File: config.mk
export PLATFORM = asap7
export DESIGN_NAME = sat_counter
export DESIGN_NICKNAME = d
export VERILOG_FILES = /design/src/rtl/sat_counter.sv
export SDC_FILE = /design/constraint.sdc
export NUM_CORES = 1
export LEC_CHECK = 0
export ABC_AREA = 1
export BUFFER_PORTS_ARGS = -buffer_cell BUFx4_ASAP7_75t_R
export CAP_MARGIN = 20
export CELL_PAD_IN_SITES_DETAIL_PLACEMENT = 0
export CELL_PAD_IN_SITES_GLOBAL_PLACEMENT = 2
export CORE_MARGIN = 1
export CORE_UTILIZATION = 35
export CORNER = WC
export DETAILED_ROUTE_END_ITERATION = 10
export GPL_ROUTABILITY_DRIVEN = 1
export HOLD_SLACK_MARGIN = 15.0
export PLACE_DENSITY_LB_ADDON = 0.1
export SYNTH_ARGS = -nofsm -noshare
export SYNTH_HDL_FRONTEND = slang
export SYNTH_SLANG_ARGS = --single-unit
export TNS_END_PERCENT = 1
File: constraint.sdc
# times in ps, capacitances in fF
create_clock -name clk -period 540 [get_ports clk]
set_clock_uncertainty 15 [all_clocks]
set_input_delay 162 -clock clk [delete_from_list [all_inputs] [get_ports clk]]
set_output_delay 162 -clock clk [all_outputs]
set_load 2 [all_outputs]
File: src/rtl/sat_counter.sv
// Saturating up-counter with synchronous clear; clear takes priority over increment.
module sat_counter #(
  parameter int unsigned W = 16
) (
  input  logic         clk,
  input  logic         rst,
  input  logic         inc,
  input  logic         clr,
  output logic [W-1:0] count
);

  always_ff @(posedge clk) begin
    if (rst || clr) begin
      count <= '0;
    end else if (inc && (count != '1)) begin
      count <= count + 1'b1;
    end
  end

endmodule

# Word-level counts from Yosys, hierarchy flattened
# Index checks and enable logic that the tools add are counted.
# word_totals
ff_bits,16
n_memories,0
input_bits,4
rom_bits,0
mem_bits_rw,0
latchBits,0
# classes
reduce_logical,2
n_addsub,1
n_mux,0
eq_ne,1
bitwise_logic,0
n_div,0
order_cmp,0
multipliers,0
shifts,0
# ops
operator,n
adder 16 x 1 -> 16 bit (second input constant),1
!= test 16 bit (second input constant),1
logical AND 1 bit,1
logical OR 1 bit,1

# Longest topological paths before layout
# Gate-level depths: netlist of run 1.
# depth
ltp_word,2
depth_mapped,8
mapped_depth_nobuf,8

# Worst setup path before layout of run 1
# No wires, ideal clock.
# synth_timing
path_kind,reg-to-reg
from,register count[4]
to,register count[4]
t_arrival_ps,349.7
t_required_ps,495.1
setup_time_ps,29.9
period_less_slack_ps,394.7
path_slack_ps,145.3
path_stages_with_launch,8
cell_sequence,DFFHQNx1 NOR2x1 NAND2x2 NOR2x2 AOI21x1 AND2x4 INVx2 AOI21x1
# synth_via
elab_chain_len,2
# synth_lines
element,line,text
start: declaration,9,output logic [W-1:0] count
start signal: assignment,16,count <= count + 1'b1;
"parallel branches: the longest is 2 deep, another holds adder 16 x 1 -> 16 bit",--,
# Several ways; the timed one is not identified.
# A chain may end at the register's enable or synchronous reset.

# Worst setup path in the final report of run 1
# layout_timing
from,register count[12]
to,output count[12]
# No word-level cell between the ends.

==> metrics.log, run 1 <==
INFO  metric outcome = completed
INFO  metric crit_required = roughly 360 ps
INFO  metric final_nets = 172
INFO  metric finalWorstPathRequiredPeriod = around 460 ps
INFO  metric cts.sink_count = 16
INFO  metric critPathLaunchType = flop
INFO  metric category_of_the_worst_setup_path_capture_point = output port
INFO  metric synthCells = about 140
INFO  metric finalInstanceArea = 19.7 um^2
INFO  metric ant_nets = 0
INFO  metric cts_resized = 0
INFO  metric ys_seq_area_share = between 20% and 30%
INFO  metric synth.net_count = roughly 150
INFO  metric place_congestion = roughly 0.50
INFO  metric crit_fanout = 4
INFO  metric detailed_place.area = approximately 19 um^2
INFO  metric timing.slew.headroom = between 50% and 60%
INFO  metric grt_setup_unrepaired = no
INFO  metric number_of_maximum_capacitance_constraint_violations = 0
INFO  metric synth_area_leaders = DFFHQNx1 29%, NOR2x1 16%, AOI21x1 9.5%, NAND2x1 8.8%, OAI21x1 7.3%
INFO  metric row_count = 24
INFO  metric finalHoldViolations = 0
INFO  metric clkSlewWorstSetupHoldPaths = 48 ps
INFO  metric final_layout_size_suffix_gt1_share = 27.5%
INFO  metric drt-initial-drc-count = 12
INFO  metric route.vias.total = 1088
INFO  metric worst_ep_arrival_time = around 280 ps
INFO  metric power_leakage = between 200 and 300 nW
INFO  metric clock_latency = 66 ps
INFO  metric syn_avg_cell_area = roughly 0.11 um^2
INFO  metric transition_time_of_the_tightest_slew_check_pin = roughly 150 ps
INFO  metric first_global_vias = around 1100
INFO  metric cts.root.buffer_cell = BUFx2
INFO  metric firstDrtPassIters = 2
INFO  metric timing.setup.critical_path_class = flop to output port
INFO  metric avgRoutedWirePerCell = 1.27 um
INFO  metric cts.repair_timing.setup_buffer_count = 0
INFO  metric design.die.area = ~77 um^2
INFO  metric antenna-diode-count = 0
INFO  metric report.final.slew_viol_count = 0
INFO  metric dp_hpwl = 222 um
INFO  metric cts.hold.buffers_added = 0
INFO  metric regMostFlops = count
INFO  metric syn-cell-area = ~16 um^2
INFO  metric netlist.area_leader.share = between 20% and 30%
INFO  metric final_cell_mix = 30 x NOR2x1, 26 x INVx1, 19 x BUFx4
INFO  metric total_power = 0.0479 mW
INFO  metric cts-root-to-sink-buffers = 2
INFO  metric synth.distinct_cells = 17
INFO  metric yosys_warnings = 1
INFO  metric fp.dieW = a little under 9 um
INFO  metric fp.dieH = 8.76 um
INFO  metric number_of_levels_the_h_tree_was_split_into = 1
INFO  metric hold_path_class = flop to flop
INFO  metric drcViolationCount = 0
INFO  metric fmaxAchievable = ~2.2 GHz
INFO  metric setup_viol = 0
INFO  metric vdd_ir_drop_max = ~0.00063 V
INFO  metric top_level_ports = 20
INFO  metric largest_register_ff_count = 16
INFO  metric postSynthRegisterBits = 16
INFO  metric cts_inserted_buffers = 3
INFO  metric yosys.area.top_type = DFFHQNx1
INFO  metric detail_route.wirelength = about 270 um
INFO  metric groute.usage.overall = 4.92%
INFO  metric post-route-period-util = around 84%
INFO  metric buffer_ports.inserted = 19
INFO  metric syn2layout_area_growth = 23.4%
INFO  metric placeableCoreArea = around 43 um^2
INFO  metric largestRegisters = count x16
INFO  metric cellPowerDensity = ~2400 nW/um^2
INFO  metric grt_first_pass_wirelength = between 400 and 500 um
INFO  metric tns = 0 ps
INFO  metric cts_tree = built
INFO  metric final_common_cell = NOR2x1
INFO  metric globalRouteOverflowTotal = 0
INFO  metric initial_utilization = a little under two fifths
INFO  metric via_per_inst = approximately 5.1
INFO  metric grt_max_degree = 11
[worst max-delay path, stage by stage (launching register included)]
cell	delay, ps
DFFHQNx1	108
INVx1	50
BUFx4	54
[worst paths after layout]
check | startpoint | to | slack (ps) | cells after the start
min | count[15] | count[15] | 74 | 1
max reg2reg | count[8] | count[4] | 118 | 7
min reg2reg | count[15] | count[15] | 74 | 1
max | count[12] | count[12] | 85 | 2
[per-layer routing]
metal / routed length, um / vias to the layer above / GRT usage (%)
M1: - / 484 / -
M4: 16 / 15 / 1.77
M3: 130 / 35 / 9.74
M6: 0 / 0 / 0
M7: 0 / - / 0
M2: 119 / 554 / 10.8
M5: 7 / 0 / 1.52
[cells in the mapped netlist (all sizes together)]
| master | number |
|---|---|
| OAI21 | 10 |
| OR4 | 1 |
| AO21 | 5 |
| NAND2 | 19 |
| DFFHQN | 16 |
| AND3 | 2 |
| AOI21 | 13 |
| OA21 | 3 |
| AND2 | 10 |
| NAND3 | 2 |
| INV | 29 |
| NOR2 | 33 |
[report_power, final]
group	internal [mW]	switching, mW
Sequential	0.0275	0.000123
Clock	0.00709	0.00923
Combinational	0.00139	0.00224
[logic make-up after synthesis]
group / after synthesis / share of synthesized area, %
AOI/OAI and AO/OA: 31 / 21.4
buffers and inverters: 29 / 8.48
DFF: 16 / 29.2
and+or+nand+nor: 67 / 40.9
[metrics by stage]
stage | hold slack, ps | cells | worst slack (ps) | utilization [%]
6_report | 73.5 | 215 | 84.8 | 45.5
5_1_grt | 76.7 | 215 | 68.5 | 45.5
4_1_cts | 73.8 | 215 | 78.6 | 45.5
2_1_floorplan | 69.5 | 143 | 145 | -
3_5_place_dp | 73.8 | 211 | 91.3 | 44.7
3_3_place_gp | 73.3 | 211 | 94.5 | 44.7
[final cells by class]
type	count	area (um^2)
clock buffers	4	0.335
flip-flops and latches	16	4.67
multi-input cells	98	9.97
well taps	48	1.40
fillers	252	23.6
repair buffers	20	2.01
inverters	29	1.36
Note: power is estimated with default switching activity, not from simulation.
==> inputs of run 2 (changes only) <==
Clock period 540 ps to 450 ps, I/O delays scaled along.
==> metrics.log, run 2 (same netlist as run 1, synthesis figures left out) <==
INFO  metric outcome = completed
INFO  metric clock_latency = around 66 ps
INFO  metric min_from = count[15]
INFO  metric cellPowerDensity = 2660 nW/um^2
INFO  metric worstReg2RegStart = count[0]
INFO  metric dp_hpwl = approximately 240 um
INFO  metric detail_route.wirelength = approximately 280 um
INFO  metric via_per_inst = 5.05
INFO  metric route.vias.total = 1131
INFO  metric finalHoldViolations = 0
INFO  metric design.die.area = approximately 77 um^2
INFO  metric power_leakage = around 280 nW
INFO  metric dp.cells = 220
INFO  metric post_layout_nonfiller_instances = 224
INFO  metric worst_path_dominant_cell_family = buffers and inverters
INFO  metric final_cell_mix = 30 x NOR2x1, 26 x INVx1, 19 x BUFx4
INFO  metric cts.root.buffer_cell = BUFx2
INFO  metric holdWs = ~76 ps
INFO  metric grt_max_degree = 10
INFO  metric cts_inserted_buffers = 3
INFO  metric largestRegisters = count x16
INFO  metric buffer_ports.inserted = 19
INFO  metric cts_tree = built
INFO  metric drt-initial-drc-count = 13
INFO  metric tns = 0 ps
INFO  metric cp.depth = 3
INFO  metric critical_path.n_buffers_inverters = 3
INFO  metric firstDrtPassIters = 2
INFO  metric groute.usage.overall = around 5.2%
INFO  metric syn2layout_area_growth = 27.3%
INFO  metric cts_resized = 0
INFO  metric detailed_place.area = 20.1 um^2
INFO  metric critPathLaunchType = flop
INFO  metric crit_required = around 300 ps
INFO  metric regMostFlops = count
INFO  metric row_count = 24
INFO  metric timing.critical_path.slowest_stage_cell = DFFHQNx1
INFO  metric post-place-ws = around 27 ps
INFO  metric r2r.worst_path.cells = 7
INFO  metric final_core_util = 46.9%
INFO  metric number_of_maximum_capacitance_constraint_violations = 0
INFO  metric ant_nets = 0
INFO  metric grt_setup_unrepaired = no
INFO  metric largest_register_ff_count = 16
INFO  metric vdd_ir_drop_max = ~0.00064 V
INFO  metric category_of_the_worst_setup_path_capture_point = output port
INFO  metric fp.dieH = approximately 8.8 um
INFO  metric setup_viol = 0
INFO  metric total_power = ~0.054 mW
INFO  metric transition_time_of_the_tightest_slew_check_pin = ~120 ps
INFO  metric final_nets = 182
INFO  metric antenna-diode-count = 0
INFO  metric worst_ep_arrival_time = approximately 280 ps
INFO  metric clkSlewWorstSetupHoldPaths = about 47 ps
INFO  metric final_layout_size_suffix_gt1_share = a little under a third
INFO  metric fmaxAchievable = around 2.3 GHz
INFO  metric grt_first_pass_wirelength = around 510 um
INFO  metric globalRouteOverflowTotal = 0
INFO  metric drcViolationCount = 0
INFO  metric cts.sink_count = 16
INFO  metric fp.dieW = 8.76 um
INFO  metric top_level_ports = 20
INFO  metric timing.slew.headroom = ~63%
INFO  metric hold_path_depth = 1
INFO  metric final_common_cell = NOR2x1
INFO  metric critPathMaxStageDelay = 90 ps
INFO  metric fin_ws = about 17 ps
INFO  metric critical_path.startpoint = count[12]
INFO  metric post-route-period-util = around 96%
INFO  metric crit_fanout = 4
INFO  metric finalInstanceArea = around 20 um^2
INFO  metric initial_utilization = between 30% and 40%
INFO  metric first_global_vias = about 1200
INFO  metric cts-root-to-sink-buffers = 2
INFO  metric crit_chain = BUFx2 -> INVx1 -> BUFx4
INFO  metric avgRoutedWirePerCell = 1.26 um
INFO  metric placeableCoreArea = 43.4 um^2
INFO  metric timing.setup.critical_path_class = flop to output port
INFO  metric number_of_levels_the_h_tree_was_split_into = 1
INFO  metric finalWorstPathRequiredPeriod = around 430 ps
INFO  metric place_congestion = between 0.4 and 0.5
INFO  metric report.final.slew_viol_count = 0
INFO  metric hold_path_class = flop to flop
-- run 2: changes by cell type in the layout (fill, tap and decap cells not counted), sizes merged --
cell	delta
BUF	+9
-- run 2: worst paths after layout --
| check | end | slack [ps] |
|---|---|---|
| worst max-delay path | count[12] | 17 |
| worst min-delay path | count[15] | 76 |
| worst max register to register | count[9] | 47 |
| worst min register to register | count[15] | 76 |
-- run 2: metal layers --
metal	wire length (um)	global-route usage (%)
M2	124	11.6
M3	132	9.78
M4	17	2.09
M5	9	1.63
M6	0	0
M7	0	0
-- run 2: cell type report --
cell class,instances,area (um^2)
multi-input cells,98,9.97
well taps,48,1.40
inverters,29,1.36
repair buffers,30,2.76
flip-flops and latches,16,4.67
fillers,268,23.0
clock buffers,3,0.219
-- run 2: where the power goes --
| part | internal (mW) | total (mW) | switching (mW) |
|---|---|---|---|
| clock | 0.00540 | 0.0162 | 0.0108 |
| sequential | 0.0330 | 0.0332 | 0.000146 |
| combinational | 0.00177 | 0.00471 | 0.00272 |
-- run 2: what timing repair did --
action                     CTS  global route
setup endpoints to repair    0             1
setup buffers                0             1
hold buffers                 0             0
==> inputs of run 3 (changes only) <==
Settings changed: CELL_PAD_IN_SITES_DETAIL_PLACEMENT 0 to 1, CELL_PAD_IN_SITES_GLOBAL_PLACEMENT 2 to 1, CORE_UTILIZATION 35 to 43.
==> metrics.log, run 3 (same netlist as run 1, synthesis figures left out) <==
INFO  metric finalHoldViolations = 0
INFO  metric grt_first_pass_wirelength = 537 um
INFO  metric final_common_cell = NOR2x1
INFO  metric clkPwrFrac = approximately 34%
INFO  metric grt_max_degree = 10
INFO  metric via_per_inst = 5.27
INFO  metric syn2layout_area_growth = 26.4%
INFO  metric final_nets = 180
INFO  metric timing.setup.critical_path_class = flop to output port
INFO  metric crit_fanout = 4
INFO  metric setup_viol = 0
INFO  metric p_sw_share = 24.2%
INFO  metric fp.dieW = roughly 8.1 um
INFO  metric placeableCoreArea = 35.9 um^2
INFO  metric globalRouteOverflowTotal = 0
INFO  metric buffer_ports.inserted = 19
INFO  metric largestRegisters = count x16
INFO  metric design.die.area = ~66 um^2
INFO  metric cts.root.buffer_cell = BUFx2
INFO  metric first_global_vias = 1261
INFO  metric outcome = completed
INFO  metric fp.dieH = 8.10 um
INFO  metric final_cell_mix = 30 x NOR2x1, 26 x INVx1, 19 x BUFx4
INFO  metric timing.slew.headroom = a little over three fifths
INFO  metric finalWorstPathRequiredPeriod = between 400 and 500 ps
INFO  metric place_congestion = 0.473
INFO  metric crit_required = ~300 ps
INFO  metric vdd_ir_drop_max = around 0.00098 V
INFO  metric firstDrtPassIters = 2
INFO  metric cts.hold.buffers_added = 0
INFO  metric drt-initial-drc-count = 9
INFO  metric reg2reg_setup_slack = ~47 ps
INFO  metric tns = 0 ps
INFO  metric top_level_ports = 20
INFO  metric total_power = 0.0575 mW
INFO  metric antenna-diode-count = 0
INFO  metric number_of_levels_the_h_tree_was_split_into = 1
INFO  metric detail_route.wirelength = approximately 300 um
INFO  metric clkSlewWorstSetupHoldPaths = ~46 ps
INFO  metric seqPwrFrac = between 50% and 60%
INFO  metric groute.usage.overall = 6.26%
INFO  metric cts_inserted_buffers = 3
INFO  metric power.combinational.fraction = approximately 8.2%
INFO  metric cts_tree = built
INFO  metric regMostFlops = count
INFO  metric final_layout_size_suffix_gt1_share = 30.9%
INFO  metric internal_power_consumption = between 0.04 and 0.05 mW
INFO  metric cellPowerDensity = approximately 2800 nW/um^2
INFO  metric number_of_maximum_capacitance_constraint_violations = 0
INFO  metric report.final.slew_viol_count = 0
INFO  metric transition_time_of_the_tightest_slew_check_pin = 118 ps
INFO  metric hold_path_class = flop to flop
INFO  metric initial_utilization = 44.5%
INFO  metric dp_hpwl = about 250 um
INFO  metric avgRoutedWirePerCell = approximately 1.3 um
INFO  metric largest_register_ff_count = 16
INFO  metric power_leakage = around 270 nW
INFO  metric cts_resized = 0
INFO  metric fmaxAchievable = about 2.3 GHz
INFO  metric clock_latency = approximately 66 ps
INFO  metric switching_power = 0.0139 mW
INFO  metric cts.sink_count = 16
INFO  metric row_count = 22
INFO  metric ant_nets = 0
INFO  metric cts.repair_timing.setup_buffer_count = 0
INFO  metric route.vias.total = ~1200
INFO  metric grt_setup_unrepaired = no
INFO  metric category_of_the_worst_setup_path_capture_point = output port
INFO  metric critPathLaunchType = flop
INFO  metric worst_ep_arrival_time = ~280 ps
INFO  metric cts-root-to-sink-buffers = 2
INFO  metric drcViolationCount = 0
INFO  metric post-route-period-util = a little over nine tenths
==> run 3: cell count changes in the layout (fill, tap and decap cells not counted) <==
cell and change:
BUFx4f +1, BUFx2 -2
==> run 3: per-layer routing <==
layer | up-vias | wire [um] | global-route usage (%) | part of all wire, %
M4 | 14 | 15 | 2.00 | 5.1
M1 | 500 | - | - | -
M3 | 28 | 152 | 13.1 | 52
M5 | 0 | 12 | 2.49 | 4.1
M6 | 0 | 0 | 0 | 0
M2 | 612 | 113 | 12.8 | 38
M7 | - | 0 | 0 | 0
==> run 3: layout make-up <==
type	instances	area, um^2
clock buffers	4	0.335
fillers	300	15.7
inverters	29	1.36
multi-input cells	98	9.97
repair buffers	28	2.61
flip-flops and latches	16	4.67
well taps	44	1.28
==> run 3: metrics by stage <==
| step | instance area, um^2 | util (%) | cells | hold slack [ps] | setup WS, ps |
|---|---|---|---|---|---|
| final | 20.2 | 56.3 | 219 | 78.9 | 21.4 |
| after global routing | 20.2 | 56.3 | 219 | 84.2 | 4.86 |
| after CTS | 20.2 | 56.3 | 219 | 80.8 | 17.1 |
| after detailed placement | 19.9 | 55.4 | 215 | 81.5 | 29.6 |
| after global placement | 19.9 | 55.4 | 215 | 74.4 | 35.1 |
| after floorplan | 16.0 | - | 143 | 69.5 | 55.3 |
==> run 3: path summary, 6_finish.rpt <==
check | from | end | cells past startpoint
worst max register to register | count[1] | count[10] | 7
worst min-delay path | count[15] | count[15] | 1
worst max-delay path | count[12] | count[12] | 2
worst min register to register | count[15] | count[15] | 1
==> run 3: worst max-delay path: stages, from the launching register on <==
cell      delay (ps)
DFFHQNx1         109
INVx1             50
BUFx4             54
==> run 3: power groups by stage <==
stage	Sequential, mW	Clock, mW	Combinational (mW)
floorplan	0.0347	0	0.00309
global placement	0.0347	0	0.00472
detailed placement	0.0347	0	0.00477
CTS	0.0332	0.0200	0.00478
global route	0.0332	0.0212	0.00502
finish	0.0332	0.0196	0.00472
